This run uses the ASAP7 PDK with modified .lib files. The gates' delay, capacitance and power values were changed, so the results differ from those of the original ASAP7. The other PDK files (.lef, .gds, wire RC) are unchanged.

`config.mk`:
```
export PLATFORM = asap7
export DESIGN_NAME = uart_tx_fifo
export DESIGN_NICKNAME = d
export VERILOG_FILES = /design/src/rtl/uart_tx_fifo.sv
export SDC_FILE = /design/constraint.sdc
export NUM_CORES = 1
export LEC_CHECK = 0
export ABC_AREA = 1
export BUFFER_PORTS_ARGS = -buffer_cell BUFx4_ASAP7_75t_R
export CAP_MARGIN = 20
export CORE_UTILIZATION = 45
export CORNER = WC
export DETAILED_ROUTE_END_ITERATION = 8
export GPL_ROUTABILITY_DRIVEN = 0
export GPL_TIMING_DRIVEN = 0
export PLACE_DENSITY = 0.63
export REMOVE_ABC_BUFFERS = 1
export SYNTH_ARGS = -nofsm -noshare
export SYNTH_HDL_FRONTEND = slang
export SYNTH_SLANG_ARGS = --single-unit
export WC_NLDM_LIB_FILES = /design/modified/asap7sc7p5t_AO_RVT_SS_nldm_211120.lib /design/modified/asap7sc7p5t_INVBUF_RVT_SS_nldm_220122.lib /design/modified/asap7sc7p5t_OA_RVT_SS_nldm_211120.lib /design/modified/asap7sc7p5t_SIMPLE_RVT_SS_nldm_211120.lib /design/modified/asap7sc7p5t_SEQ_RVT_SS_nldm_220123.lib
```
`constraint.sdc`:
```
# times in ps, capacitances in fF
create_clock -name clk -period 390 [get_ports clk]
set_clock_uncertainty 10 [all_clocks]
set_input_delay 117 -clock clk [delete_from_list [all_inputs] [get_ports clk]]
set_output_delay 117 -clock clk [all_outputs]
set_load 0.5 [all_outputs]
```
`src/rtl/uart_tx_fifo.sv`:
```
// UART transmitter for the robot command link: 8N1, LSB first, idle-high.
// Bytes are queued in a small FIFO and sent back-to-back with no idle gap
// between frames, so TX can drive the matching UART receiver directly.
module uart_tx_fifo #(
  parameter int BAUD_DIV   = 2604,  // clk cycles per bit, 16..4095
  parameter int FIFO_DEPTH = 4      // power of two, 2..16
) (
  input  logic       clk,
  input  logic       rst_n,
  input  logic       wr_en,
  input  logic [7:0] wr_data,
  output logic       full,
  output logic       empty,
  output logic       overflow,
  output logic       tx_busy,
  output logic       tx_done,
  output logic       TX
);

  localparam int                PTR_W     = $clog2(FIFO_DEPTH);
  localparam int                CNT_W     = PTR_W + 1;
  localparam logic [11:0]       BAUD_LAST = 12'(BAUD_DIV - 1);
  localparam logic [11:0]       BAUD_PRE  = 12'(BAUD_DIV - 2);
  localparam logic [CNT_W-1:0]  CNT_FULL  = CNT_W'(FIFO_DEPTH);

  // One-hot encodings leave illegal codes that must fall back to IDLE.
  typedef enum logic [1:0] {
    S_IDLE = 2'b01,
    S_SEND = 2'b10
  } state_e;

  // FIFO storage and bookkeeping
  logic [7:0]       mem_q [FIFO_DEPTH];
  logic [PTR_W-1:0] wr_ptr_q, rd_ptr_q;
  logic [CNT_W-1:0] count_q, count_d;
  logic             full_q, empty_q, overflow_q;

  // Transmitter state
  state_e           state_q;
  logic [9:0]       shift_q;
  logic [11:0]      baud_q;
  logic [3:0]       bit_cnt_q;
  logic             busy_q, done_q;

  logic push, pop, bit_end, frame_end, done_next;

  assign push      = wr_en && !full_q;
  assign bit_end   = busy_q && (baud_q == BAUD_LAST);
  assign frame_end = bit_end && (bit_cnt_q == 4'd9);
  // A pop happens only when the shifter is free: idle, or finishing a stop bit.
  assign pop       = !empty_q && ((state_q == S_IDLE) ||
                                  ((state_q == S_SEND) && frame_end));
  // Decoded one cycle early so the registered tx_done lands in the last
  // cycle of the stop bit.
  assign done_next = (state_q == S_SEND) && busy_q &&
                     (bit_cnt_q == 4'd9) && (baud_q == BAUD_PRE);

  // Next FIFO occupancy from this cycle's push/pop pair
  always_comb begin
    // NOTE: assign a default first so every path drives count_d; otherwise
    // the missing case arms would infer a latch.
    count_d = count_q;
    unique case ({push, pop})
      2'b10:   count_d = count_q + CNT_W'(1);
      2'b01:   count_d = count_q - CNT_W'(1);
      default: count_d = count_q;
    endcase
  end

  // FIFO data array write port
  // NOTE: the storage array has no reset; entries are only read after a
  // push has written them, and leaving it out keeps it a plain RAM.
  always_ff @(posedge clk) begin
    if (push) mem_q[wr_ptr_q] <= wr_data;
  end

  // FIFO pointers, count and registered status flags
  always_ff @(posedge clk or negedge rst_n) begin
    if (!rst_n) begin
      wr_ptr_q   <= '0;
      rd_ptr_q   <= '0;
      count_q    <= '0;
      full_q     <= 1'b0;
      empty_q    <= 1'b1;
      overflow_q <= 1'b0;
    end else begin
      // NOTE: state uses non-blocking assignments so every register samples
      // the pre-edge values regardless of statement order.
      if (push) wr_ptr_q <= wr_ptr_q + PTR_W'(1);
      if (pop)  rd_ptr_q <= rd_ptr_q + PTR_W'(1);
      count_q    <= count_d;
      full_q     <= (count_d == CNT_FULL);
      empty_q    <= (count_d == '0);
      overflow_q <= wr_en && full_q;
    end
  end

  // Frame FSM: load, shift at each bit boundary, reload back-to-back
  always_ff @(posedge clk or negedge rst_n) begin
    if (!rst_n) begin
      state_q   <= S_IDLE;
      shift_q   <= '1;
      baud_q    <= '0;
      bit_cnt_q <= '0;
      busy_q    <= 1'b0;
      done_q    <= 1'b0;
    end else begin
      done_q <= done_next;
      case (state_q)
        S_IDLE: begin
          if (pop) begin
            shift_q   <= {1'b1, mem_q[rd_ptr_q], 1'b0};
            baud_q    <= '0;
            bit_cnt_q <= '0;
            busy_q    <= 1'b1;
            state_q   <= S_SEND;
          end
        end
        S_SEND: begin
          if (bit_end) begin
            baud_q <= '0;
            if (bit_cnt_q == 4'd9) begin
              bit_cnt_q <= '0;
              if (pop) begin
                shift_q <= {1'b1, mem_q[rd_ptr_q], 1'b0};
              end else begin
                shift_q <= '1;
                busy_q  <= 1'b0;
                state_q <= S_IDLE;
              end
            end else begin
              shift_q   <= {1'b1, shift_q[9:1]};
              bit_cnt_q <= bit_cnt_q + 4'd1;
            end
          end else begin
            baud_q <= baud_q + 12'd1;
          end
        end
        default: begin
          state_q   <= S_IDLE;
          shift_q   <= '1;
          baud_q    <= '0;
          bit_cnt_q <= '0;
          busy_q    <= 1'b0;
        end
      endcase
    end
  end

  assign full     = full_q;
  assign empty    = empty_q;
  assign overflow = overflow_q;
  assign tx_busy  = busy_q;
  assign tx_done  = done_q;
  assign TX       = shift_q[0];

endmodule

```
`asap7_excerpts/config.mk`:
```
# Excerpt of asap7/config.mk
# A value set with ?= is a default, which the design's own settings replace.
export DONT_USE_CELLS          = *x1p*_ASAP7* *xp*_ASAP7*
export DONT_USE_CELLS          += SDF* ICG*
export MIN_ROUTING_LAYER       ?= M2
export MIN_CLK_ROUTING_LAYER   ?= M4
export MAX_ROUTING_LAYER       ?= M7
```
`asap7_excerpts/tech.lef`:
```
# Excerpt of asap7/lef/asap7_tech_1x_201209.lef
LAYER M2
  TYPE ROUTING ;
  DIRECTION HORIZONTAL ;
  WIDTH 0.018 ;
  PITCH 0.045 0.036 ;
END M2
LAYER M3
  TYPE ROUTING ;
  DIRECTION VERTICAL ;
  PITCH 0.036 ;
  WIDTH 0.018 ;
END M3
LAYER M4
  TYPE ROUTING ;
  DIRECTION HORIZONTAL ;
  PITCH 0.048 ;
  WIDTH 0.024 ;
END M4
LAYER M5
  TYPE ROUTING ;
  DIRECTION VERTICAL ;
  PITCH 0.048 ;
  WIDTH 0.024 ;
END M5
LAYER M6
  TYPE ROUTING ;
  DIRECTION HORIZONTAL ;
  PITCH 0.064 ;
  WIDTH 0.032 ;
END M6
LAYER M7
  TYPE ROUTING ;
  DIRECTION VERTICAL ;
  PITCH 0.064 ;
  WIDTH 0.032 ;
  TYPE ROUTING ;
  DIRECTION VERTICAL ;
END M7
# Excerpt of asap7/lef/asap7sc7p5t_28_R_1x_220121a.lef
SITE asap7sc7p5t
  CLASS CORE ;
  SIZE 0.054 BY 0.270 ;
END asap7sc7p5t
```
`asap7_excerpts/setRC.tcl`:
```
# Excerpt of asap7/setRC.tcl
# Resistance in kohm and capacitance in fF, per um of wire. Final timing uses extracted values instead.
set_layer_rc -layer M2 -resistance 4.62311E-02 -capacitance 1.84542E-01
set_layer_rc -layer M3 -resistance 3.63251E-02 -capacitance 1.53955E-01
set_layer_rc -layer M4 -resistance 2.03083E-02 -capacitance 1.89434E-01
set_layer_rc -layer M5 -resistance 1.93005E-02 -capacitance 1.71593E-01
set_layer_rc -layer M6 -resistance 1.18619E-02 -capacitance 1.76146E-01
set_layer_rc -layer M7 -resistance 1.25311E-02 -capacitance 1.47030E-01
set_wire_rc -signal -resistance 3.23151E-02 -capacitance 1.73323E-01
set_wire_rc -clock -resistance 5.13971E-02 -capacitance 1.44549E-01
```
`asap7_excerpts/modified/cells.lib`:
```
/* modified .lib (not the original values) */
/* Excerpt of the modified library that the flow read. It holds, for a selection of cell families,
   the type with the most total area after synthesis. Some cells of the worst setup path after
   synthesis are included. Some of that path's arcs have their delay table, with only the index
   points near the path's slews and loads. Further tables are examples, with their first few index
   points only. All files have the units and conditions of the first. Other cells, attributes and
   tables are omitted. */
/* /design/modified/asap7sc7p5t_AO_RVT_SS_nldm_211120.lib (modified) */
library (asap7sc7p5t_AO_RVT_SS_nldm_211120) {
  delay_model : table_lookup;
  capacitive_load_unit (1,ff);
  leakage_power_unit : "1pW";
  time_unit : "1ps";
  voltage_unit : "1V";
  nom_voltage : 0.63;
  lu_table_template (delay_template_7x7_x1) {
    variable_1 : input_net_transition;
    variable_2 : total_output_net_capacitance;
  }
  power_lut_template (power_template_7x7_x1) {
    variable_1 : input_transition_time;
    variable_2 : total_output_net_capacitance;
  }
  cell (AO21x1_ASAP7_75t_R) {
    area : 0.08748;
    leakage_power () {
      value : 1962.55;
    }
    pin (Y) {
      direction : output;
      function : "(A1 * A2) + (B)";
      timing () {
        related_pin : "A1";
        timing_sense : positive_unate;
        timing_type : combinational;
        cell_rise (delay_template_7x7_x1) {
          index_1 ("5, 10, 20");
          index_2 ("0.72, 1.44");
          values ( \
            "22.8133, 27.6678", \
            "23.9807, 28.8381", \
            "26.2386, 31.0643" \
          );
        }
      }
      internal_power () {
        related_pin : "B";
        when : "(!A1 * !A2)";
        rise_power (power_template_7x7_x1) {
          index_1 ("5, 10");
          index_2 ("0.72, 1.44, 2.88");
          values ( \
            "0.117246, 0.121092, 0.124031", \
            "0.113849, 0.117845, 0.121062" \
          );
        }
      }
    }
    pin (A1) {
      direction : input;
      capacitance : 0.720308;
    }
    pin (A2) {
      direction : input;
      capacitance : 0.739553;
    }
    pin (B) {
      direction : input;
      capacitance : 0.740797;
    }
  }
}
/* /design/modified/asap7sc7p5t_INVBUF_RVT_SS_nldm_220122.lib (modified) */
library (asap7sc7p5t_INVBUF_RVT_SS_nldm_211120) {
  lu_table_template (delay_template_7x7_x1) {
    variable_1 : input_net_transition;
    variable_2 : total_output_net_capacitance;
  }
  cell (BUFx2_ASAP7_75t_R) {
    area : 0.0729;
    leakage_power () {
      value : 1471;
    }
    pin (Y) {
      direction : output;
      function : "A";
      timing () {
        related_pin : "A";
        timing_sense : positive_unate;
        timing_type : combinational;
        cell_rise (delay_template_7x7_x1) {
          index_1 ("5, 10, 20, 40, 80, 160");
          index_2 ("2.88, 5.76, 11.52");
          values ( \
            "26.1402, 34.6416, 51.0817", \
            "27.8305, 36.2444, 52.7564", \
            "30.95, 39.4591, 55.9064", \
            "36.9564, 45.4735, 61.8469", \
            "46.0561, 54.6848, 71.1737", \
            "58.702, 67.3963, 83.9846" \
          );
        }
      }
    }
    pin (A) {
      direction : input;
      capacitance : 0.58754;
    }
  }
  cell (INVx1_ASAP7_75t_R) {
    area : 0.04374;
    leakage_power () {
      value : 572.798;
    }
    pin (Y) {
      direction : output;
      function : "!A";
      timing () {
        related_pin : "A";
        timing_sense : negative_unate;
        timing_type : combinational;
        cell_rise (delay_template_7x7_x1) {
          index_1 ("5, 10");
          index_2 ("0.72, 1.44");
          values ( \
            "7.65074, 11.2599", \
            "9.01323, 12.6473" \
          );
        }
      }
    }
    pin (A) {
      direction : input;
      capacitance : 0.885512;
    }
  }
}
/* /design/modified/asap7sc7p5t_OA_RVT_SS_nldm_211120.lib (modified) */
library (asap7sc7p5t_OA_RVT_SS_nldm_211120) {
  lu_table_template (delay_template_7x7_x1) {
    variable_1 : input_net_transition;
    variable_2 : total_output_net_capacitance;
  }
  cell (OA21x2_ASAP7_75t_R) {
    area : 0.10206;
    leakage_power () {
      value : 2770.2;
    }
    pin (Y) {
      direction : output;
      function : "(A1 * B) + (A2 * B)";
      timing () {
        related_pin : "A1";
        timing_sense : positive_unate;
        timing_type : combinational;
        cell_rise (delay_template_7x7_x1) {
          index_1 ("5, 10");
          index_2 ("1.44, 2.88");
          values ( \
            "25.9697, 30.9596", \
            "27.2864, 32.2832" \
          );
        }
      }
    }
    pin (A1) {
      direction : input;
      capacitance : 0.743857;
    }
    pin (A2) {
      direction : input;
      capacitance : 0.78724;
    }
    pin (B) {
      direction : input;
      capacitance : 0.770832;
    }
  }
}
/* /design/modified/asap7sc7p5t_SIMPLE_RVT_SS_nldm_211120.lib (modified) */
library (asap7sc7p5t_SIMPLE_RVT_SS_nldm_211120) {
  lu_table_template (delay_template_7x7_x1) {
    variable_1 : input_net_transition;
    variable_2 : total_output_net_capacitance;
  }
  power_lut_template (power_template_7x7_x1) {
    variable_1 : input_transition_time;
    variable_2 : total_output_net_capacitance;
  }
  cell (AND2x2_ASAP7_75t_R) {
    area : 0.08748;
    pin (Y) {
      direction : output;
      function : "(A * B)";
      timing () {
        related_pin : "B";
        timing_sense : positive_unate;
        timing_type : combinational;
        cell_rise (delay_template_7x7_x1) {
          index_1 ("5, 10");
          index_2 ("5.76, 11.52");
          values ( \
            "30.1487, 43.1636", \
            "31.2601, 44.3077" \
          );
        }
      }
    }
    pin (A) {
      direction : input;
      capacitance : 0.53252;
    }
    pin (B) {
      direction : input;
      capacitance : 0.583562;
    }
  }
  cell (AND3x1_ASAP7_75t_R) {
    area : 0.08748;
    leakage_power () {
      value : 2065.69;
    }
    pin (Y) {
      direction : output;
      function : "(A * B * C)";
      timing () {
        related_pin : "A";
        timing_sense : positive_unate;
        timing_type : combinational;
        cell_rise (delay_template_7x7_x1) {
          index_1 ("40, 80");
          index_2 ("0.72, 1.44");
          values ( \
            "29.1491, 33.1865", \
            "35.3653, 39.5132" \
          );
        }
      }
    }
    pin (A) {
      direction : input;
      capacitance : 0.652915;
    }
    pin (B) {
      direction : input;
      capacitance : 0.608248;
    }
    pin (C) {
      direction : input;
      capacitance : 0.607308;
    }
  }
  cell (NAND2x1_ASAP7_75t_R) {
    area : 0.08748;
    leakage_power () {
      value : 1193.28;
    }
    pin (Y) {
      direction : output;
      function : "(!A) + (!B)";
      timing () {
        related_pin : "A";
        timing_sense : negative_unate;
        timing_type : combinational;
        cell_rise (delay_template_7x7_x1) {
          index_1 ("5, 10");
          index_2 ("0.72, 1.44");
          values ( \
            "12.2279, 16.1052", \
            "13.5711, 17.4817" \
          );
        }
      }
    }
    pin (A) {
      direction : input;
      capacitance : 1.05438;
    }
    pin (B) {
      direction : input;
      capacitance : 1.05387;
    }
  }
  cell (NOR2x1_ASAP7_75t_R) {
    area : 0.08748;
    leakage_power () {
      value : 1555.41;
    }
    pin (Y) {
      direction : output;
      function : "(!A * !B)";
      timing () {
        related_pin : "A";
        timing_sense : negative_unate;
        timing_type : combinational;
        cell_rise (delay_template_7x7_x1) {
          index_1 ("5, 10, 20");
          index_2 ("0.72, 1.44, 2.88");
          values ( \
            "7.66959, 10.2271, 15.2864", \
            "8.56724, 11.1438, 16.2238", \
            "10.1212, 12.717, 17.828" \
          );
        }
      }
      internal_power () {
        related_pin : "B";
        rise_power (power_template_7x7_x1) {
          index_1 ("5, 10");
          index_2 ("0.72, 1.44, 2.88");
          values ( \
            "0.259641, 0.26342, 0.265495", \
            "0.25268, 0.257213, 0.261004" \
          );
        }
      }
    }
    pin (A) {
      direction : input;
      capacitance : 1.24107;
    }
    pin (B) {
      direction : input;
      capacitance : 1.26146;
    }
  }
  cell (OR3x1_ASAP7_75t_R) {
    area : 0.08748;
    leakage_power () {
      value : 1454.11;
    }
    pin (Y) {
      direction : output;
      function : "(A) + (B) + (C)";
      timing () {
        related_pin : "B";
        timing_sense : positive_unate;
        timing_type : combinational;
        cell_rise (delay_template_7x7_x1) {
          index_1 ("40, 80");
          index_2 ("0.72, 1.44, 2.88");
          values ( \
            "29.2251, 33.9174, 42.7801", \
            "36.6535, 41.3529, 50.2793" \
          );
        }
      }
    }
    pin (A) {
      direction : input;
      capacitance : 0.554671;
    }
    pin (B) {
      direction : input;
      capacitance : 0.516012;
    }
    pin (C) {
      direction : input;
      capacitance : 0.516538;
    }
  }
  cell (TIEHIx1_ASAP7_75t_R) {
    area : 0.04374;
    leakage_power () {
      value : 0.84639;
    }
    pin (H) {
      direction : output;
      function : "1";
    }
  }
  cell (XOR2x2_ASAP7_75t_R) {
    area : 0.16038;
    leakage_power () {
      value : 4838.55;
    }
    pin (Y) {
      direction : output;
      function : "(A * !B) + (!A * B)";
      timing () {
        related_pin : "A";
        timing_sense : positive_unate;
        timing_type : combinational;
        when : "!B";
        cell_rise (delay_template_7x7_x1) {
          index_1 ("5, 10, 20");
          index_2 ("1.44, 2.88, 5.76");
          values ( \
            "19.114, 22.6469, 28.7341", \
            "19.9568, 23.4822, 29.5651", \
            "21.4087, 24.9339, 31.007" \
          );
        }
      }
    }
    pin (A) {
      direction : input;
      capacitance : 1.16921;
    }
    pin (B) {
      direction : input;
      capacitance : 1.2436;
    }
  }
}
/* /design/modified/asap7sc7p5t_SEQ_RVT_SS_nldm_220123.lib (modified) */
library (asap7sc7p5t_SEQ_RVT_SS_nldm_220123) {
  lu_table_template (delay_template_7x7) {
    variable_1 : input_net_transition;
    variable_2 : total_output_net_capacitance;
  }
  power_lut_template (passive_power_template_7x1) {
    variable_1 : input_transition_time;
  }
  cell (DFFASRHQNx1_ASAP7_75t_R) {
    area : 0.37908;
    leakage_power () {
      value : 4605.05;
    }
    pin (QN) {
      direction : output;
      function : "IQN";
      timing () {
        related_pin : "CLK";
        timing_sense : non_unate;
        timing_type : rising_edge;
        cell_rise (delay_template_7x7) {
          index_1 ("5, 10");
          index_2 ("0.72, 1.44");
          values ( \
            "56.5583, 62.6564", \
            "57.9398, 64.049" \
          );
        }
      }
    }
    pin (CLK) {
      direction : input;
      capacitance : 0.47304;
      internal_power () {
        when : "(!D * !RESETN * !SETN * !QN)";
        rise_power (passive_power_template_7x1) {
          index_1 ("5, 10");
          values ( \
            "0.352365, 0.349755" \
          );
        }
      }
    }
    pin (D) {
      direction : input;
      capacitance : 0.575314;
    }
    pin (RESETN) {
      direction : input;
      capacitance : 0.767387;
    }
    pin (SETN) {
      direction : input;
      capacitance : 1.11879;
    }
    ff (IQN,IQNN) {
      clear : "!SETN";
      clocked_on : "CLK";
      next_state : "!D";
      preset : "!RESETN";
    }
  }
}
```
The following results are with the modified .lib, not the original.
### After elaboration in Yosys (flattened, before gate mapping)

Memory sizes are Yosys's and may differ from the RTL's.
Index checks and enable logic that the tools add are counted.

| storage, ports and cells | value |
|---|---|
| register bits | 40 |
| bits in writable memories | 32 |
| input port bits | 11 |
| output and inout bits | 6 |
| word-level logic and storage cells | 71 |
| memories | 1 |

Memory list:

| memory | depth | width | rd ports | clocked after Yosys merged registers in | wr ports | RTL line | text |
|---|---|---|---|---|---|---|---|
| mem_q | 4 | 8 | 1 | 0 | 1 | 33 | `logic [7:0] mem_q [FIFO_DEPTH];` |

| cells by class | value |
|---|---|
| add/sub/neg operators | 6 |
| equality and inequality tests | 12 |
| multiplexer cells | 25 |
| reduce and logical (&&, ||, !) cells | 15 |

Operators by type and width:

| kind | count |
|---|---|
| $mux W10 | 3 |
| $eq A12 B12 Y1 const B | 2 |
| $mux W12 | 2 |
| $pmux W12 S2 | 1 |
| $pmux W10 S2 | 1 |
| $add A12 B1 Y12 const B | 1 |
| $mux W4 | 3 |
| $logic_and A1 B1 Y1 | 9 |
| $mux W9 | 1 |
| $mux W2 | 4 |
| $pmux W4 S2 | 1 |
| $mux W1 | 6 |
| $ne A2 B2 Y1 const B | 3 |
| $pmux W3 S2 | 1 |
| $add A2 B1 Y2 const B | 2 |
| $add A4 B1 Y4 const B | 1 |
| $eq A2 B1 Y1 const B | 2 |
| $eq A2 B2 Y1 const B | 2 |
| $eq A4 B4 Y1 const B | 1 |
| $pmux W2 S2 | 1 |
| $reduce_and A4 Y1 | 1 |
| $add A3 B1 Y3 const B | 1 |
| $eq A3 B3 Y1 const B | 1 |
| $logic_not A3 Y1 | 1 |
| 6 further kinds | 7 |

### Logic depth before layout (Yosys ltp)

| logic depth | value |
|---|---|
| depth in word-level cells | 10 |
| depth in mapped cells | 11 |
| mapped depth without buffers | 11 |

### Worst setup path before layout

No wires, ideal clock.

| path | value |
|---|---|
| path kind | input-to-reg |
| from | in wr_en |
| to | reg wr_ptr_q[1] |
| setup time | 25.6 ps |
| arrival time | 314.7 ps |
| required time | 354.4 ps |
| path slack | 39.7 ps |
| stages | 5 |
| path buffers | 2 |
| path through | AND2x2 AND3x1 BUFx2 BUFx2 OR3x1 |

| between the ends | value |
|---|---|
| cells in the longest elaborated chain, start to end | 1 |

RTL lines:

| what | RTL line | text |
|---|---|---|
| start: declaration | 10 | `input logic wr_en,` |
| $logic_and A1 B1 Y1 | 47 | `assign push = wr_en && !full_q;` |
| end signal: assignment | 89 | `if (push) wr_ptr_q <= wr_ptr_q + PTR_W'(1);` |
| end: declaration | 34 | `logic [PTR_W-1:0] wr_ptr_q, rd_ptr_q;` |

Every way passes these cells.
A chain may end at the register's enable or synchronous reset.

### Final worst setup path

| path | value |
|---|---|
| from | reg empty_q, in the netlist empty |
| to | out empty |

RTL lines:

| what | RTL line | text |
|---|---|---|
| start: declaration | 36 | `logic full_q, empty_q, overflow_q;` |
| start signal: assignment | 93 | `empty_q <= (count_d == '0);` |
| end: declaration | 13 | `output logic empty,` |

No word-level cell between the ends.

### Use of the excerpt's cells after synthesis

Instances and area:

| cell type | count | total area (um^2) |
|---|---|---|
| DFFASRHQNx1 | 38 | 14.405 |
| AO21x1 | 73 | 6.386 |
| NOR2x1 | 51 | 4.461 |
| INVx1 | 42 | 1.837 |
| XOR2x2 | 11 | 1.764 |
| AND3x1 | 19 | 1.662 |
| AND2x2 | 14 | 1.225 |
| NAND2x1 | 12 | 1.050 |
| BUFx2 | 12 | 0.875 |
| OA21x2 | 5 | 0.510 |
| OR3x1 | 5 | 0.437 |
| TIEHIx1 | 1 | 0.044 |
| other types (23) | 91 | 17.263 |
| total | 374 | 51.919 |

### Cell delays on the worst setup path before layout

No wires, ideal clock.

| launch | value |
|---|---|
| path kind | input-to-reg |
| arrival at the input port | 117.0 ps |

Arc by arc:

| cell type | timing arc | transitions | input transition (ps) | fanout | output load (fF) | arc delay (ps) |
|---|---|---|---|---|---|---|
| AND2x2 | B -> Y | rise -> rise | 0.0 | 9 | 7.92 | 33.9 |
| AND3x1 | A -> Y | rise -> rise | 43.6 | 1 | 0.59 | 29.0 |
| BUFx2 | A -> Y | rise -> rise | 13.2 | 8 | 9.42 | 47.8 |
| BUFx2 | A -> Y | rise -> rise | 63.2 | 10 | 7.68 | 56.3 |
| OR3x1 | B -> Y | rise -> rise | 53.2 | 1 | 0.58 | 30.7 |

| end of the path | value |
|---|---|
| arrival time | 314.7 ps |
| required time | 354.4 ps |
| path slack | 39.7 ps |

The following results are with the modified .lib, not the original.
==> results.yml <==
layout:
  utilization: 0.5140
  design_area_sq_um: 57.87
  regArea_sq_um: 23.74
  area_growth_pct: 11.46
  multi_input_area_sq_um: 24.33
  final_cell_mix: "AO21x1 (73), NOR2x1 (51), INVx1 (40)"
  drive_gt1_frac: 0.2097
  n_fill_cell: 598
  nNetsFinal: 440
  antenna_cells: 0
  final_cells: 512
  layout_commonest_cell: "AO21x1"
pwr:
  p_int_uw: 614.4
  clock_power_share: 0.147
  power_density_nw_per_um2: 14700
  p_leak_nw: 689.9
  p_sw_frac: 0.2767
  total_power_uw: 850.4
  ir_drop_v: 0.006516
  pwr-share-seq: 0.554
  power_switching_uw: 235.3
  pwr-share-comb: 0.299
clock_tree:
  cts_root_buf: "BUFx4"
  cts.path.max_buffers: 2
  cts_made_buffers: 9
  cts.clk_slew.worst_paths_ps: 35
  htree_levels: 3
  clkLatencyLatePin_ps: 83
  tritoncts: "built"
  numClockSinks: 70
  ctsHoldBuffers: 0
synth:
  yosys_register_bits: 70
  yosys.area_share.adder: 0
  syn_inst: 374
  synth_compound_area_frac: 0.1946
  yosysSeqAreaShare: 0.4572
  netlist-cell-type-count: 35
  ys_warn_count: 1
  ys.flop_type: "DFFASRHQNx1"
  synth.avg_cell_area_sq_um: 0.1388
  synth_simple_gate_area_frac: 0.2367
  async_flop_share: 0.5429
  syn_area_sq_um: 51.92
  synthXorXnorAreaFrac: 0.03707
  synth_comb_area_leader: "simple AND/OR/NAND/NOR gates"
sta:
  final-max-slew-violation-count: 0
  clock.fmax_ghz: 2.681
  finalSetupViolCount: 0
  fin_crit_ps: 373.0
  worst_pin_slew_ps: 206.1
  hold_violations: 0
  relSlewSlack: 0.3559
  rsz0062_at_grt: "no"
  timing.final.crit_share: 0.9564
  fin_ws_ps: 16.99
detailed_routing:
  postRouteAntennaNets: 0
  drt-pass1-iter-count: 3
  wirelength_microns: 822
  via_count: 3164
  wire_per_inst_microns: 1.605
  drtIter0Drc: 36
  avgViaCountPerCell: 6.180
  drc_errors: 0
setup_path:
  startpoint: "empty$_DFF_PN1_"
  cp-end-kind: "output pin"
  worstSetupPathType: "reg -> out"
  cp_cell_sequence: "INVx3, BUFx4"
  crit_path_max_fanout: 5
  critPathLaunchType: "register"
  r2r-start: "rd_ptr_q[1]$_DFFE_PN0P_"
  slowest_stage: "DFFASRHQNx1"
  max_stage_delay_ps: 97
  cp.arrival_ps: 246
  required_ps: 263
run:
  drv_cap: 0
outcome:
  status: "completed"
floorplan:
  dieArea_sq_um: 162.3
  initial_core_util: 0.4611
  num_rows: 39
  die_y_microns: 12.74
  die_width_microns: 12.74
  core_sq_um: 112.6
  io-pin-count: 17
global_route:
  grt_pass1_wl_mm: 1.379
  grt_pass1_vias: 3048
  grt_max_degree: 39
  grt_overflow: 0
  grt_use_total: 0.06532
placed_design:
  portBuffers: 16
  dp_hpwl_microns: 565.8
  place_inst: 490
  place_area_sq_um: 55.96
  place_ws_ps: -57.24
worst_hold_path:
  min_path_type: "in -> async"
synthesized netlist by cell type (all sizes together), types with 2 or more instances:
cell	n	area (sq um)
AO21	74	6.488
NOR2	57	5.336
INV	49	2.333
DFFASRHQN	38	14.41
DFFHQN	32	9.331
AND3	20	1.866
BUF	15	1.487
AND2	14	1.225
NAND2	13	1.196
XOR2	11	1.764
NOR3	8	1.414
AO32	7	0.8165
AOI21	7	0.8165
OA21	5	0.5103
OR3	5	0.4374
AND4	4	0.4082
OAI21	4	0.4666
OAI22	3	0.4374
AOI22	2	0.2916
sequential cells by signal, indices dropped and copies added (netlist names):
| name | flops |
|---|---|
| wr_ptr_q | 2 |
| empty | 1 |
| shift_q | 9 |
| mem_q | 32 |
| state_q | 2 |
| count_q | 3 |
| full | 1 |
| rd_ptr_q | 2 |
| bit_cnt_q | 4 |
| tx_done | 1 |
| overflow | 1 |
| baud_q | 12 |
critical path: cells and delay by family (launching register included):
family / cells / cell delay [ps]
buffers and inverters: 2 / 66
flip-flops: 1 / 97
cell families (layout without fill, tap and decap cells):
group                     after synthesis  count (layout)
AOI/OAI and AO/OA                     104             104
xor gates and xnor gates               12              12
buffers and inverters                  64              87
DFF                                    70              70
other                                   1              38
and+or+nand+nor                       123             123
area by class of cell:
| type | instances | share of cell area |
|---|---|---|
| clock buffers | 9 | 0.01587 |
| clock inverters | 7 | 0.008566 |
| inverters | 49 | 0.04107 |
| multi-input cells | 239 | 0.4205 |
| flip-flops and latches | 70 | 0.4102 |
| well taps | 78 | 0.03930 |
| tie cells | 38 | 0.02872 |
| repair buffers | 22 | 0.03578 |
power groups by stage:
stage          registers (mW)  logic [mW]  clock network (mW)
3_3_place_gp            0.481       0.252                   0
5_1_grt                 0.475       0.266               0.133
6_report                0.471       0.255               0.125
4_1_cts                 0.472       0.255               0.127
3_5_place_dp            0.481       0.253                   0
2_1_floorplan           0.477       0.229                   0
worst paths after layout:
path / to / slack [ps] / cells past startpoint
min in group clk: shift_q[3]$_DFFE_PN1P_ / 56 / 1
setup reg to reg: shift_q[5]$_DFFE_PN1P_ / 19 / 7
hold / removal: bit_cnt_q[0]$_DFFE_PN0P_ / 54 / 1
setup / recovery: empty / 17 / 2
max in group asynchronous: state_q[0]$_DFFE_PN1P_ / 241 / 1
hold reg to reg: shift_q[3]$_DFFE_PN1P_ / 56 / 1
timing repair:
item	4_1_cts	5_1_grt
setup buffers	1	5
hold endpoints to repair	0	0
gates resized for setup	2	2
setup endpoints to repair	8	3
metrics by stage:
stage          hold WS, ps  setup TNS, ps
3_5_place_dp         55.96         -311.4
2_1_floorplan        52.73         -4.422
5_1_grt              49.32              0
6_report             53.81              0
3_3_place_gp         55.91         -302.0
4_1_cts              53.51              0
per-layer routing:
metal  vias up  track usage  routed length [microns]
M4          21      0.01587                       43
M3          97       0.1347                      413
M5           0      0.02345                       20
M1        1300            -                        -
M6           0            0                        0
M7           -            0                        0
M2        1746       0.1453                      345
Note: power is estimated with default switching activity, not from simulation.
